`config.mk`:
```
export PLATFORM = asap7
export DESIGN_NAME = mem_port_arbiter_flat
export DESIGN_NICKNAME = d
export VERILOG_FILES = /design/src/rtl/arb_pkg.sv /design/src/rtl/mem_port_arbiter_if.sv /design/src/rtl/arb_sat_counter.sv /design/src/rtl/mem_port_arbiter.sv /design/src/flat_wrapper.sv
export SDC_FILE = /design/constraint.sdc
export NUM_CORES = 1
export LEC_CHECK = 0
export CORE_MARGIN = 1
export CORE_UTILIZATION = 37
export CORNER = TC
export CTS_CLUSTER_SIZE = 24
export DETAILED_ROUTE_END_ITERATION = 8
export DONT_BUFFER_PORTS = 1
export RECOVER_POWER = 100
export SYNTH_ARGS = -nofsm -noshare
export SYNTH_HDL_FRONTEND = slang
export SYNTH_SLANG_ARGS = --single-unit
export TNS_END_PERCENT = 1
```
`constraint.sdc`:
```
# times in ps, capacitances in fF
create_clock -name clk -period 330 [get_ports clk]
set_input_delay 16.5 -clock clk [delete_from_list [all_inputs] [get_ports clk]]
set_output_delay 16.5 -clock clk [all_outputs]
set_load 2 [all_outputs]
```
`src/rtl/arb_pkg.sv`:
```
// Shared types and defaults for the IF/MEM memory port arbiter.
// Holds the FSM state, grant encoding, default limits and a counter-width helper.
package arb_pkg;

    typedef enum logic [1:0] {
        IDLE,
        BUSY_I,
        BUSY_D
    } arb_state_t;

    typedef enum logic [1:0] {
        GNT_NONE,
        GNT_I,
        GNT_D
    } grant_t;

    localparam int DEF_MAX_D_STREAK = 4;
    localparam int DEF_TIMEOUT      = 16;

    function automatic int cnt_width(input int max_val);
        return (max_val < 1) ? 1 : $clog2(max_val + 1);
    endfunction

endpackage

```
`src/rtl/mem_port_arbiter_if.sv`:
```
// Pipeline-side requests plus memory-side strobes of the shared memory port.
// slave = the arbiter, master = the pipeline and memory surrounding it.
interface mem_port_arbiter_if #(
    parameter int AW = 32,
    parameter int DW = 32
);
    logic          if_req;
    logic [AW-1:0] if_addr;
    logic [DW-1:0] if_rdata;
    logic          if_ack;

    logic          d_read;
    logic          d_write;
    logic [AW-1:0] d_addr;
    logic [DW-1:0] d_wdata;
    logic [DW-1:0] d_rdata;
    logic          d_ack;

    logic          hold_if;
    logic          hold_mem;
    logic          err;

    logic          mem_req;
    logic          mem_we;
    logic [AW-1:0] mem_addr;
    logic [DW-1:0] mem_wdata;
    logic [DW-1:0] mem_rdata;
    logic          mem_ready;

    modport slave (
        input  if_req, if_addr, d_read, d_write, d_addr, d_wdata,
        input  mem_rdata, mem_ready,
        output if_rdata, if_ack, d_rdata, d_ack, hold_if, hold_mem, err,
        output mem_req, mem_we, mem_addr, mem_wdata
    );

    modport master (
        output if_req, if_addr, d_read, d_write, d_addr, d_wdata,
        output mem_rdata, mem_ready,
        input  if_rdata, if_ack, d_rdata, d_ack, hold_if, hold_mem, err,
        input  mem_req, mem_we, mem_addr, mem_wdata
    );

endinterface

```
`src/rtl/arb_sat_counter.sv`:
```
// Saturating up-counter with synchronous clear; clear wins over increment.
// Output is the registered count, updated one cycle after clr_i/inc_i.
module arb_sat_counter
    import arb_pkg::*;
#(
    parameter int MAX = 4,
    parameter int W   = cnt_width(MAX)
) (
    input  logic         clk,
    input  logic         rst,
    input  logic         clr_i,
    input  logic         inc_i,
    output logic [W-1:0] cnt_o
);

    localparam logic [W-1:0] MAX_V = W'(MAX);

    logic [W-1:0] cnt_q;
    logic [W-1:0] cnt_d;

    always_comb begin
        cnt_d = cnt_q;
        if (clr_i) begin
            cnt_d = '0;
        end else if (inc_i && (cnt_q != MAX_V)) begin
            cnt_d = cnt_q + W'(1);
        end
    end

    always_ff @(posedge clk) begin
        if (rst) begin
            cnt_q <= '0;
        end else begin
            cnt_q <= cnt_d;
        end
    end

    assign cnt_o = cnt_q;

endmodule

```
`src/rtl/mem_port_arbiter.sv`:
```
// Arbitrates one single-port memory between instruction fetch and load/store; 2-cycle best case.
// Requesters stall on hold_if/hold_mem until their ack; a silent memory is aborted with err.
module mem_port_arbiter
    import arb_pkg::*;
#(
    parameter int MAX_D_STREAK = DEF_MAX_D_STREAK,
    parameter int TIMEOUT      = DEF_TIMEOUT,
    parameter int AW           = 32,
    parameter int DW           = 32
) (
    input  logic               clk,
    input  logic               rst,
    mem_port_arbiter_if.slave  bus
);

    localparam int SW = cnt_width(MAX_D_STREAK);
    localparam int TW = cnt_width(TIMEOUT);
    localparam logic [SW-1:0] STREAK_MAX = SW'(MAX_D_STREAK);
    localparam logic [TW-1:0] TMO_LAST   = TW'(TIMEOUT - 1);

    arb_state_t    state_q;
    logic          mem_req_q;
    logic          mem_we_q;
    logic [AW-1:0] mem_addr_q;
    logic [DW-1:0] mem_wdata_q;
    logic [DW-1:0] if_rdata_q;
    logic [DW-1:0] d_rdata_q;
    logic          if_ack_q;
    logic          d_ack_q;
    logic          err_q;

    grant_t        grant_d;
    logic          d_pend;
    logic          turnaround;
    logic          busy;
    logic          tmo_hit;
    logic          streak_clr;
    logic          streak_inc;
    logic          tmo_clr;
    logic          tmo_inc;
    logic [SW-1:0] streak_cnt;
    logic [TW-1:0] tmo_cnt;

    assign d_pend = bus.d_read | bus.d_write;
    assign busy   = (state_q != IDLE);

    // The ack/err cycle still shows the finished request, so no grant is made then.
    assign turnaround = if_ack_q | d_ack_q | err_q;

    always_comb begin
        grant_d = GNT_NONE;
        if ((state_q == IDLE) && !turnaround) begin
            if (d_pend && !((streak_cnt == STREAK_MAX) && bus.if_req)) begin
                grant_d = GNT_D;
            end else if (bus.if_req) begin
                grant_d = GNT_I;
            end
        end
    end

    assign streak_inc = (grant_d == GNT_D) && bus.if_req;
    assign streak_clr = (grant_d == GNT_I) || ((grant_d == GNT_D) && !bus.if_req);
    assign tmo_clr    = (grant_d != GNT_NONE);
    assign tmo_inc    = busy && !bus.mem_ready;
    assign tmo_hit    = busy && !bus.mem_ready && (tmo_cnt == TMO_LAST);

    arb_sat_counter #(.MAX(MAX_D_STREAK), .W(SW)) u_streak (
        .clk   (clk),
        .rst   (rst),
        .clr_i (streak_clr),
        .inc_i (streak_inc),
        .cnt_o (streak_cnt)
    );

    arb_sat_counter #(.MAX(TIMEOUT), .W(TW)) u_timeout (
        .clk   (clk),
        .rst   (rst),
        .clr_i (tmo_clr),
        .inc_i (tmo_inc),
        .cnt_o (tmo_cnt)
    );

    always_ff @(posedge clk) begin
        if (rst) begin
            state_q     <= IDLE;
            mem_req_q   <= 1'b0;
            mem_we_q    <= 1'b0;
            mem_addr_q  <= '0;
            mem_wdata_q <= '0;
            if_rdata_q  <= '0;
            d_rdata_q   <= '0;
            if_ack_q    <= 1'b0;
            d_ack_q     <= 1'b0;
            err_q       <= 1'b0;
        end else begin
            if_ack_q <= 1'b0;
            d_ack_q  <= 1'b0;
            err_q    <= 1'b0;
            case (state_q)
                IDLE: begin
                    case (grant_d)
                        GNT_D: begin
                            mem_addr_q  <= bus.d_addr;
                            mem_wdata_q <= bus.d_wdata;
                            mem_we_q    <= bus.d_write;
                            mem_req_q   <= 1'b1;
                            state_q     <= BUSY_D;
                        end
                        GNT_I: begin
                            mem_addr_q  <= bus.if_addr;
                            mem_wdata_q <= '0;
                            mem_we_q    <= 1'b0;
                            mem_req_q   <= 1'b1;
                            state_q     <= BUSY_I;
                        end
                        default: ;
                    endcase
                end
                BUSY_I, BUSY_D: begin
                    if (bus.mem_ready) begin
                        if (state_q == BUSY_I) begin
                            if_rdata_q <= bus.mem_rdata;
                            if_ack_q   <= 1'b1;
                        end else begin
                            d_rdata_q <= bus.mem_rdata;
                            d_ack_q   <= 1'b1;
                        end
                        mem_req_q <= 1'b0;
                        mem_we_q  <= 1'b0;
                        state_q   <= IDLE;
                    end else if (tmo_hit) begin
                        err_q     <= 1'b1;
                        mem_req_q <= 1'b0;
                        mem_we_q  <= 1'b0;
                        state_q   <= IDLE;
                    end
                end
                default: state_q <= IDLE;
            endcase
        end
    end

    assign bus.mem_req   = mem_req_q;
    assign bus.mem_we    = mem_we_q;
    assign bus.mem_addr  = mem_addr_q;
    assign bus.mem_wdata = mem_wdata_q;
    assign bus.if_rdata  = if_rdata_q;
    assign bus.d_rdata   = d_rdata_q;
    assign bus.if_ack    = if_ack_q;
    assign bus.d_ack     = d_ack_q;
    assign bus.err       = err_q;
    assign bus.hold_if   = bus.if_req & ~if_ack_q;
    assign bus.hold_mem  = d_pend & ~d_ack_q;

endmodule

```
`src/flat_wrapper.sv`:
```
// flat-port wrapper written by rule: the top's interface ports become plain ports
module mem_port_arbiter_flat import arb_pkg::*;
#(
    parameter int MAX_D_STREAK = DEF_MAX_D_STREAK,
    parameter int TIMEOUT      = DEF_TIMEOUT,
    parameter int AW           = 32,
    parameter int DW           = 32
)
  (clk, rst, bus_if_req, bus_if_addr, bus_d_read, bus_d_write, bus_d_addr, bus_d_wdata, bus_mem_rdata, bus_mem_ready, bus_if_rdata, bus_if_ack, bus_d_rdata, bus_d_ack, bus_hold_if, bus_hold_mem, bus_err, bus_mem_req, bus_mem_we, bus_mem_addr, bus_mem_wdata);
  mem_port_arbiter_if #(.AW(AW), .DW(DW)) bus_i ();
  input  logic clk;
  input  logic rst;
  input wire logic [$bits(bus_i.if_req)-1:0] bus_if_req;
  input wire logic [$bits(bus_i.if_addr)-1:0] bus_if_addr;
  input wire logic [$bits(bus_i.d_read)-1:0] bus_d_read;
  input wire logic [$bits(bus_i.d_write)-1:0] bus_d_write;
  input wire logic [$bits(bus_i.d_addr)-1:0] bus_d_addr;
  input wire logic [$bits(bus_i.d_wdata)-1:0] bus_d_wdata;
  input wire logic [$bits(bus_i.mem_rdata)-1:0] bus_mem_rdata;
  input wire logic [$bits(bus_i.mem_ready)-1:0] bus_mem_ready;
  output wire logic [$bits(bus_i.if_rdata)-1:0] bus_if_rdata;
  output wire logic [$bits(bus_i.if_ack)-1:0] bus_if_ack;
  output wire logic [$bits(bus_i.d_rdata)-1:0] bus_d_rdata;
  output wire logic [$bits(bus_i.d_ack)-1:0] bus_d_ack;
  output wire logic [$bits(bus_i.hold_if)-1:0] bus_hold_if;
  output wire logic [$bits(bus_i.hold_mem)-1:0] bus_hold_mem;
  output wire logic [$bits(bus_i.err)-1:0] bus_err;
  output wire logic [$bits(bus_i.mem_req)-1:0] bus_mem_req;
  output wire logic [$bits(bus_i.mem_we)-1:0] bus_mem_we;
  output wire logic [$bits(bus_i.mem_addr)-1:0] bus_mem_addr;
  output wire logic [$bits(bus_i.mem_wdata)-1:0] bus_mem_wdata;
  assign bus_i.if_req = bus_if_req;
  assign bus_i.if_addr = bus_if_addr;
  assign bus_i.d_read = bus_d_read;
  assign bus_i.d_write = bus_d_write;
  assign bus_i.d_addr = bus_d_addr;
  assign bus_i.d_wdata = bus_d_wdata;
  assign bus_i.mem_rdata = bus_mem_rdata;
  assign bus_i.mem_ready = bus_mem_ready;
  assign bus_if_rdata = bus_i.if_rdata;
  assign bus_if_ack = bus_i.if_ack;
  assign bus_d_rdata = bus_i.d_rdata;
  assign bus_d_ack = bus_i.d_ack;
  assign bus_hold_if = bus_i.hold_if;
  assign bus_hold_mem = bus_i.hold_mem;
  assign bus_err = bus_i.err;
  assign bus_mem_req = bus_i.mem_req;
  assign bus_mem_we = bus_i.mem_we;
  assign bus_mem_addr = bus_i.mem_addr;
  assign bus_mem_wdata = bus_i.mem_wdata;
  mem_port_arbiter #(.MAX_D_STREAK(MAX_D_STREAK), .TIMEOUT(TIMEOUT), .AW(AW), .DW(DW)) u_core (.clk(clk), .rst(rst), .bus(bus_i));
endmodule
```
==> results of run 1 <==
## worst min path at each step
stage                                             to  slack [ps]             start  depth (start not counted)
5_1_grt         u_core.bus.mem_addr[15]$_SDFFE_PP0P_         -44   bus_if_addr[15]                          3
3_5_place_dp   u_core.u_streak.cnt_o[0]$_SDFFE_PP0P_          19               rst                          1
2_1_floorplan  u_core.bus.mem_wdata[13]$_SDFFE_PP0P_          23   bus_d_wdata[13]                          1
3_3_place_gp   u_core.u_streak.cnt_o[0]$_SDFFE_PP0P_          18               rst                          1
4_1_cts          u_core.bus.if_rdata[8]$_SDFFE_PP0P_         -57  bus_mem_rdata[8]                          1
6_report        u_core.bus.mem_addr[19]$_SDFFE_PP0P_         -38   bus_if_addr[19]                          3
## cell type report
cell class / instances / area (µm²)
Inverter: 206 / 9.03
Sequential cell: 143 / 41.7
Timing Repair Buffer: 390 / 28.7
Fill cell: 1174 / 122
Clock buffer: 20 / 4.13
Multi-Input combinational cell: 348 / 38.4
Clock inverter: 12 / 2.60
Tap cell: 116 / 3.38
## flip-flops by register name (all words and copies together), names as in the netlist
name,count
u_core.state_q,2
u_core.bus.mem_req,1
u_core.bus.if_rdata,32
u_core.bus.d_ack,1
u_core.u_timeout.cnt_o,5
u_core.bus.mem_we,1
u_core.bus.mem_addr,32
u_core.bus.d_rdata,32
u_core.bus.err,1
u_core.bus.if_ack,1
u_core.bus.mem_wdata,32
u_core.u_streak.cnt_o,3
## logic make-up (layout without fill, tap and decap cells)
family,count (synthesis),after routing,synth area share (%)
buffers and inverters,268,628,15.0
and+or+nand+nor,165,165,16.4
AOI/OAI and AO/OA,177,177,23.3
DFF,143,143,44.2
xor gates and xnor gates,6,6,1.02
## cell usage after synthesis (all sizes together)
master | count | area (µm²)
AND4 | 35 | 3.59
OA21 | 4 | 0.408
BUF | 62 | 5.15
XOR2 | 2 | 0.321
NAND2 | 68 | 6.07
XNOR2 | 4 | 0.642
OR4 | 1 | 0.102
AND2 | 11 | 1.02
AO33 | 1 | 0.146
OR2 | 2 | 0.175
AO22 | 1 | 0.131
OR3 | 5 | 0.437
AO32 | 33 | 4.27
AOI21 | 1 | 0.117
AO21 | 34 | 2.97
AND3 | 35 | 3.06
OAI21 | 3 | 0.350
AND5 | 3 | 0.525
AOI211 | 33 | 5.77
OR5 | 2 | 0.233
INV | 206 | 9.01
NOR2 | 3 | 0.262
OA211 | 67 | 7.81
DFFHQN | 143 | 41.7
## stage by stage
| step | util (%) | hold WS, ps | power (mW) |
|---|---|---|---|
| 2_1_floorplan | - | 23.5 | 0.810 |
| 3_3_place_gp | 37.5 | 18.1 | 0.814 |
| 3_5_place_dp | 37.5 | 18.5 | 0.814 |
| 4_1_cts | 45.3 | -57.0 | 1.38 |
| 5_1_grt | 51.3 | -43.8 | 1.46 |
| 6_report | 51.3 | -38.0 | 1.42 |
## power groups by stage
stage               Sequential (mW)  Combinational, mW  Clock, mW
floorplan                     0.611              0.199          0
global placement              0.614              0.200          0
detailed placement            0.614              0.200          0
CTS                           0.597              0.254      0.531
global route                  0.598              0.316      0.547
finish                        0.597              0.301      0.524
## routing by layer
metal	routed length (µm)	vias up
M5	114	0
M6	0	0
M4	336	137
M2	857	4168
M3	1130	639
M7	0	-
M1	-	3188
## worst max-delay path: cells and delay by family, from the launching register on
family	cells	cell delay (ps)
buffers and inverters	2	38
DFF	1	74
and+or+nand+nor	2	138
AOI/OAI and AO/OA	1	46
==> qor.txt, run 1 <==
CTS tree: done
Most used routing layer: M2
Switching share of power: 29.2%
Vias in the first global route: 6606
Final Instance Area: 128 µm²
Mapped Area: 94.3 µm²
CTS Sinks: 143
Worst R2R End: u_core.bus.mem_wdata[15]$_SDFFE_PP0P_
Leak: 112 nW
Maximum VDD drop: 4.76 mV
Pins Over Slew Limit: 0
CP most frequent cell: BUFx2
Die area: 323 µm²
Placer Congestion: 0.547
Num CTS Buffers: 17
Least-Margin Pin Slew: 181 ps
I/O pin total: 269
Syn avg cell area: 0.124 µm²
CTS root buf: BUFx4
Drt first pass iters: 4
Pwr/cell area: 11100 nW/µm²
Synth Register Bits: 143
Status: complete, but fails checks
Logic pwr share: 21.1%
Crit. End Element: flop
Placed Area: 93.6 µm²
Register area share after synthesis: 44.2%
Antenna viol nets, final: 0
GRT M2 Usage: 17.5%
First-pass GRT wire length: 3290 µm
Crit path cell chain: AND5x2 -> AND4x2 -> AO32x1 -> BUFx2 -> BUFx2
Die Height: 18.0 µm
FF-to-FF setup slack: 13 ps
Type of origin of the critical path: flop
Starting Density: 37.8%
Clock-pin slew on the worst setup and hold paths: 18 ps
Overall via count from detail_route: 8132
Crit path arrival time: 387 ps
Detailed Route WL: 2430 µm
Pre-CTS setup slack: 38.0 ps
CP max stage cell: AND4x2
Hold_buf cts: 173
Worst setup margin: 12.7 ps
Placed insts: 823
Mean routed wirelength per cell: 1.97 µm
GR Util All Layers: 7.85%
Setup Viol. Count Final: 0
Maximum number of pins on one net before global-route repair: 104
Netlist cell types: 32
Clock Skew: 5.39 ps
Most frequent cells in the layout: BUFx2, INVx1, DFFHQNx1
Core area: 249 µm²
Reg power frac: 42.0%
Synth Net Count: 893
Postcts setup bufs: 0
Relative slew slack: 43.6%
F_max: 3150 MHz
Clock Tree Buf Depth: 2
Drt drc: 0
Crit path to: u_core.bus.mem_wdata[15]$_SDFFE_PP0P_
RR Startpoint: u_core.state_q[0]$_SDFFE_PP0P_
Die Span X: 18.0 µm
Number of diodes: 0
Hold WC Path Type: in2reg
Period utilization: 96.1%
CTS resizes: 0
Final hold vios: 51
Non-filler cells in the finished layout: 1235
Clk network pwr share: 36.9%
Unrepaired setup endpoints after global routing: false
Final min period: 317 ps
Commonest non-fill, non-tap cell in the layout: BUFx2
Share of layout cells above drive strength 1: 48.9%
CP required: 400 ps
Max_cap viols: 0
CP startpoint: u_core.state_q[0]$_SDFFE_PP0P_
WS Path Type: reg2reg
Nets@finish: 1240
Total grt overflow: 0
CTS H-tree lvls: 4
Final HPWL from detailed placement: 1370 µm
FP Rows: 58
IO buf count: 0
Switching pwr: 416 µW
Worst-Skew Late Latency: 84 ps
WHS: -38.0 ps
Setup TNS: 0 ps
Yosys Warn Count: 1
Area delta synth->final: 35.7%
Critical Path Max Stage Delay: 80 ps
Violated checks: negative hold slack
Cells after Synth: 759
Global routing usage on M3: 13.8%
Internal power: 1.01 mW
Via-to-Cell Ratio: 6.58
Top fanout value on the critical path: 33
GR Layer Usage M4: 4.63%
Drt initial violations: 265
R2R cell count: 5
Power figures use the tool's default switching activity.
==> run 2, diff against run 1 <==
--- a/config.mk
+++ b/config.mk
@@ -11,6 +11,7 @@
 export CTS_CLUSTER_SIZE = 24
 export DETAILED_ROUTE_END_ITERATION = 8
 export DONT_BUFFER_PORTS = 1
+export PLACE_DENSITY = 0.51
 export RECOVER_POWER = 100
 export SYNTH_ARGS = -nofsm -noshare
 export SYNTH_HDL_FRONTEND = slang
==> qor.txt, run 2 (same netlist as run 1, synthesis figures left out) <==
Overall via count from detail_route: 8135 (+0.037%)
Max_cap viols: 0 (unchanged)
Clock Tree Buf Depth: 2 (unchanged)
F_max: 3170 MHz (+0.69%)
WHS Endpoint: u_core.bus.mem_addr[2]$_SDFFE_PP0P_
Most used routing layer: M2
Type of origin of the critical path: flop
Antenna viol nets, final: 0 (unchanged)
CTS Sinks: 143 (unchanged)
GR Util All Layers: 8.18% (+0.33 points)
Pins Over Slew Limit: 0 (unchanged)
I/O pin total: 269 (unchanged)
WS Path Type: reg2reg
First-pass GRT wire length: 3440 µm (+4.5%)
CTS H-tree lvls: 4 (unchanged)
Drt drc: 0 (unchanged)
FF-to-FF setup slack: 15 ps (+2 ps)
Placer Congestion: 0.558 (+1.9%)
Maximum number of pins on one net before global-route repair: 104 (unchanged)
Most frequent cells in the layout: BUFx2, INVx1, DFFHQNx1
Vias in the first global route: 6923 (+4.8%)
Total grt overflow: 0 (unchanged)
Die Span X: 18.0 µm (unchanged)
WHS: -39.0 ps (-0.927 ps)
Crit path cell chain: AND5x2 -> AND4x2 -> AO32x2 -> BUFx2
Number of diodes: 0 (unchanged)
Top fanout value on the critical path: 33 (unchanged)
R2R cell count: 4 (-1)
Violated checks: negative hold slack
Crit. End Element: flop
Filler cell count: 1195 (+1.8%)
Crit path arrival time: 385 ps (-2 ps)
CP required: 400 ps (about the same)
Num CTS Buffers: 17 (unchanged)
CTS tree: done
Clock-pin slew on the worst setup and hold paths: 18 ps (about the same)
Setup TNS: 0 ps (unchanged)
Mean routed wirelength per cell: 1.97 µm (-0.16%)
Die Height: 18.0 µm (unchanged)
Die area: 323 µm² (unchanged)
Worst R2R End: u_core.bus.mem_wdata[8]$_SDFFE_PP0P_
Commonest non-fill, non-tap cell in the layout: BUFx2
Relative slew slack: 47.6% (+4.1 points)
Worst-Skew Late Latency: 86 ps (+2 ps)
Hold WC Path Type: in2reg
Total power: 1.46 mW (+2.9%)
Final HPWL from detailed placement: 1460 µm (+6.5%)
IO buf count: 0 (unchanged)
Setup Viol. Count Final: 0 (unchanged)
Via-to-Cell Ratio: 6.58 (-0.12%)
CTS root buf: BUFx4
Crit path max-delay family: simple AND/OR/NAND/NOR gates
Critical Path Max Stage Delay: 80 ps (about the same)
Unrepaired setup endpoints after global routing: false
Area delta synth->final: 35.6% (about the same)
FP Rows: 58 (unchanged)
Global routing usage on M3: 15.8% (+2.0 points)
Least-Margin Pin Slew: 168 ps (-13.0 ps)
CP max stage cell: AND4x2
Final hold vios: 53 (+3.9%)
Pwr/cell area: 11400 nW/µm² (+2.9%)
Clock Skew: 7.40 ps (+2.01 ps)
Nets@finish: 1242 (+0.16%)
GRT M2 Usage: 16.8% (-0.61 points)
Worst hold path cell count: 3 (unchanged)
Drt first pass iters: 5 (+1)
Crit path buf inv count: 1 (-1)
Detailed Route WL: 2430 µm (unchanged)
Core area: 249 µm² (unchanged)
RR Startpoint: u_core.state_q[1]$_SDFFE_PP0P_
Starting Density: 37.8% (unchanged)
Maximum VDD drop: 4.22 mV (-11%)
GR Layer Usage M4: 5.06% (+0.42 points)
Share of layout cells above drive strength 1: 48.9% (about the same)
HP Start: bus_if_addr[2]
Leak: 114 nW (+1.3%)
Final min period: 315 ps (-2.16 ps)
Status: complete, but fails checks
CTS resizes: 0 (unchanged)
Drt initial violations: 204 (-23%)
Period utilization: 95.5% (-0.66 points)
[run 2: cell types whose count changed in the layout (fill, tap and decap cells not counted), sizes merged]
cell | before | now
BUF | 410 | 414
CKINVDC | 6 | 3
INV | 212 | 213
[run 2: power breakdown]
group / switching [mW] / internal, mW / leakage (nW)
combinational: 0.151 / 0.143 / 73.0
clock: 0.231 / 0.338 / 8.83
sequential: 0.0238 / 0.575 / 32.0
total: 0.406 / 1.06 / 114
[run 2: worst max-delay path by stage]
stage	startpoint	end	slack, ps	cells after the start
after global routing	u_core.state_q[1]$_SDFFE_PP0P_	u_core.bus.mem_wdata[8]$_SDFFE_PP0P_	8	4
after CTS	u_core.state_q[1]$_SDFFE_PP0P_	u_core.bus.mem_wdata[6]$_SDFFE_PP0P_	18	4
after global placement	u_core.state_q[1]$_SDFFE_PP0P_	u_core.bus.mem_we$_SDFFE_PP0P_	37	4
final	u_core.state_q[1]$_SDFFE_PP0P_	u_core.bus.mem_wdata[8]$_SDFFE_PP0P_	15	4
after detailed placement	u_core.state_q[1]$_SDFFE_PP0P_	u_core.bus.mem_we$_SDFFE_PP0P_	35	4
after floorplan	u_core.state_q[0]$_SDFFE_PP0P_	u_core.bus.d_rdata[22]$_SDFFE_PP0P_	78	6
[run 2: final cells by class]
type	instances	area [µm²]	share of cell area [%]
sequential	143	41.7	32.6
multi-input combinational	348	38.3	30.0
timing repair buffer	392	28.8	22.6
inverter	206	9.03	7.06
clock buffer	22	5.00	3.91
tap	116	3.38	2.65
clock inverter	10	1.63	1.28
[run 2: stage by stage]
step | std cells | worst slack [ps] | utilization [%] | hold slack (ps) | cell area [µm²]
after floorplan | 759 | 78.3 | - | 23.5 | 94.3
after global placement | 823 | 37.2 | 37.5 | 18.5 | 93.6
after detailed placement | 823 | 34.5 | 37.5 | 18.4 | 93.6
after CTS | 1030 | 18.4 | 45.3 | -56.2 | 113
after global routing | 1237 | 7.80 | 51.3 | -40.1 | 128
final | 1237 | 14.9 | 51.3 | -39.0 | 128
[run 2: routing by layer]
| metal | vias up | share of wire [%] | wire (µm) |
|---|---|---|---|
| M1 | 3192 | - | - |
| M2 | 4233 | 34 | 832 |
| M3 | 575 | 49 | 1180 |
| M4 | 135 | 13 | 305 |
| M5 | 0 | 4.6 | 112 |
| M6 | 0 | 0 | 0 |
| M7 | - | 0 | 0 |
[run 2: worst reg2reg max path, delay by kind of cell, from the launching register on]
kind / cells / stage delay (ps)
DFF: 1 / 77
and+or+nand+nor: 2 / 139
buffers and inverters: 1 / 20
AOI/OAI and AO/OA: 1 / 64
[run 2: timing repair]
| action | 4_1_cts | 5_1_grt |
|---|---|---|
| setup buffers | 0 | 0 |
| hold buffers | 175 | 207 |
| hold endpoints to repair | 141 | 131 |
==> run 3, diff against run 2 <==
--- a/config.mk
+++ b/config.mk
@@ -15,5 +15,7 @@
 export RECOVER_POWER = 100
 export SYNTH_ARGS = -nofsm -noshare
 export SYNTH_HDL_FRONTEND = slang
+export SYNTH_HIERARCHICAL = 1
+export SYNTH_MINIMUM_KEEP_SIZE = 0
 export SYNTH_SLANG_ARGS = --single-unit
 export TNS_END_PERCENT = 1
==> qor.txt, run 3 <==
FP Rows: 60 (+3.4%)
CTS Sinks: 143 (unchanged)
Area delta synth->final: 35.3%
Antenna viol nets, final: 0 (unchanged)
Nets@finish: 1302 (+4.8%)
Unrepaired setup endpoints after global routing: false
FF-to-FF setup slack: 14 ps (about the same)
CTS tree: done
Mean routed wirelength per cell: 1.98 µm (+0.86%)
Die area: 337 µm² (+4.4%)
Drt initial violations: 280 (+37%)
Mapped Area: 99.0 µm² (+5.0%)
Synth top cells by count: INVx1, DFFHQNx1, OA211x2
CP startpoint: u_core/u_streak/cnt_o[0]$_SDFFE_PP0P_
Internal power: 1.01 mW (-4.0%)
Global routing usage on M3: 16.3% (+0.55 points)
Period utilization: 95.7% (+0.22 points)
Syn avg cell area: 0.124 µm² (-0.42%)
CP most frequent cell: BUFx2
Drt drc: 0 (unchanged)
Number of diodes: 0 (unchanged)
Yosys top cell by area: DFFHQNx1
Pwr/cell area: 10800 nW/µm² (-5.5%)
Switching share of power: 29.9% (+2.2 points)
Placed insts: 869 (+5.6%)
Die Height: 18.4 µm (+2.2%)
Post-synth top area share: 42.1% (-2.1 points)
Clk network pwr share: 36.0% (-2.9 points)
Share of layout cells above drive strength 1: 52.7% (+3.8 points)
Crit path cell chain: INVx2 -> NOR2x1 -> AOI22x1 -> BUFx6f -> AND3x1 -> BUFx2 -> OA21x2 -> BUFx2
Placer Congestion: 0.538 (-3.5%)
Via-to-Cell Ratio: 6.55 (-0.47%)
Synth Net Count: 934 (+4.6%)
First-pass GRT wire length: 3720 µm (+8.2%)
Placed Area: 98.4 µm² (+5.2%)
Register area share after synthesis: 42.1% (-2.1 points)
Setup Viol. Count Final: 0 (unchanged)
HP Start: bus_d_wdata[19]
Yosys Warn Count: 35 (+34)
Hold WC Path Type: in2reg
GRT M2 Usage: 17.8% (+0.95 points)
Least-Margin Pin Slew: 241 ps (+73.3 ps)
Crit path max-delay family: buffers and inverters
Violated checks: negative hold slack
I/O pin total: 269 (unchanged)
Num CTS Buffers: 17 (unchanged)
CTS root buf: BUFx4
Starting Density: 37.5% (-0.34 points)
IO buf count: 0 (unchanged)
Pre-CTS setup slack: 37.7 ps (+3.15 ps)
Clock Skew: 6.12 ps (-1.27 ps)
Worst R2R End: u_core/bus.mem_wdata[5]$_SDFFE_PP0P_
Maximum number of pins on one net before global-route repair: 66 (-37%)
Crit. End Element: flop
R2R cell count: 8 (+4)
Overall via count from detail_route: 8516 (+4.7%)
Core area: 264 µm² (+5.9%)
Type of origin of the critical path: flop
FFs w/ async S/R, synth: 0% (unchanged)
F_max: 3170 MHz (-0.23%)
Status: complete, but fails checks
GR Layer Usage M4: 3.54% (-1.5 points)
RR Startpoint: u_core/u_streak/cnt_o[0]$_SDFFE_PP0P_
Synth Register Bits: 143 (unchanged)
CTS H-tree lvls: 4 (unchanged)
Postcts setup bufs: 0 (unchanged)
Pins Over Slew Limit: 0 (unchanged)
Top FF cell, synth: DFFHQNx1
Worst-Skew Late Latency: 85 ps (about the same)
Critical Path Max Stage Delay: 67 ps (-14 ps)
Reg power frac: 41.5% (+0.5 points)
Filler cell count: 1262 (+5.6%)
Cells after Synth: 800 (+5.4%)
CP max stage cell: DFFHQNx1
Maximum VDD drop: 5.53 mV (+31%)
Max_cap viols: 0 (unchanged)
Final hold vios: 17 (-68%)
Most frequent cells in the layout: BUFx2, INVx1, DFFHQNx1
Final HPWL from detailed placement: 1590 µm (+9.0%)
Most used routing layer: M2
Total grt overflow: 0 (unchanged)
CP required: 400 ps (about the same)
Commonest non-fill, non-tap cell in the layout: BUFx2
Setup TNS: 0 ps (unchanged)
Logic pwr share: 22.5% (+2.4 points)
Clock Tree Buf Depth: 2 (unchanged)
Non-filler cells in the finished layout: 1301 (+5.2%)
Top-count cell post-synth: INVx1
Final Instance Area: 134 µm² (+4.7%)
GR Util All Layers: 8.47% (+0.29 points)
Crit path arrival time: 386 ps (about the same)
Crit path buf inv count: 4 (+3)
WHS: -15.2 ps (+23.7 ps)
Drt first pass iters: 5 (unchanged)
WS Path Type: reg2reg
Clock-pin slew on the worst setup and hold paths: 19 ps (about the same)
Leak: 117 nW (+3.0%)
Final min period: 316 ps (+0.737 ps)
Netlist cell types: 34 (+6.3%)
WHS Endpoint: u_core/bus.mem_wdata[19]$_SDFFE_PP0P_
Relative slew slack: 24.7% (-23 points)
Detailed Route WL: 2580 µm (+6.1%)
Worst setup margin: 14.1 ps (-0.737 ps)
Vias in the first global route: 7575 (+9.4%)
Switching pwr: 433 µW (+6.7%)
Top fanout value on the critical path: 65 (+97%)
Ranking of synthesized cells by area: DFFHQNx1, OA211x2, INVx1, NAND2x1, AOI211x1
Die Span X: 18.4 µm (+2.2%)
Worst hold path cell count: 4 (+1)
## run 3: layout make-up
class	instances	area (µm²)	area share (%)
multi-input cells	380	42.3	31.6
flip-flops and latches	143	41.7	31.1
well taps	120	3.50	2.61
inverters	214	9.49	7.09
repair buffers	412	30.3	22.6
clock buffers	19	3.92	2.93
clock inverters	13	2.70	2.01
## run 3: worst max-delay path by stage
stage	endpoint	slack, ps	cells after the start
after floorplan	u_core/u_streak/cnt_o[2]$_SDFFE_PP0P_	34	8
after global placement	u_core/state_q[1]$_SDFFE_PP0P_	42	6
after detailed placement	u_core/state_q[1]$_SDFFE_PP0P_	38	6
after CTS	u_core/bus.mem_addr[19]$_SDFFE_PP0P_	15	6
after global routing	u_core/bus.mem_wdata[5]$_SDFFE_PP0P_	3	8
final	u_core/bus.mem_wdata[5]$_SDFFE_PP0P_	14	8
## run 3: layer usage
layer  wire (µm)  vias up  part of all wire (%)
M1             -     3345                     -
M2           916     4350                    35
M3          1230      640                    48
M4           259      181                    10
M5           178        0                   6.9
M6             0        0                     0
M7             0        -                     0
## run 3: repair_timing
action / 4_1_cts / 5_1_grt
setup endpoints to repair: 0 / 7
endpoints found under the hold margin: 143 / 114
resized for setup: 0 / 1
hold buffers: 182 / 218
## run 3: logic make-up (layout without fill, tap and decap cells)
family                 count (synthesis)  count (layout)  synth area share (%)
AND/OR/NAND/NOR                      168             168                  15.4
buffers and inverters                277             658                  15.0
XOR/XNOR                               3               3                 0.501
flip-flops                           143             143                  42.1
AO/OA/AOI/OAI                        209             209                  27.0
## run 3: power by group through the flow
stage / logic [mW] / clock network [mW] / registers, mW
6_report: 0.326 / 0.521 / 0.601
5_1_grt: 0.342 / 0.546 / 0.602
4_1_cts: 0.273 / 0.529 / 0.601
3_5_place_dp: 0.221 / 0 / 0.618
3_3_place_gp: 0.219 / 0 / 0.618
2_1_floorplan: 0.219 / 0 / 0.615
## run 3: metrics by stage
stage,utilization (%),total power [mW]
after global routing,50.7,1.49
after CTS,44.8,1.40
after global placement,37.3,0.837
final,50.7,1.45
after floorplan,-,0.833
after detailed placement,37.3,0.839
## run 3: worst reg2reg max path, stage delays in order, from the launching register on
cell	delay, ps
DFFHQNx1	67
INVx2	19
NOR2x1	42
AOI22x1	31
BUFx6f	45
AND3x1	45
BUFx2	19
OA21x2	19
BUFx2	17
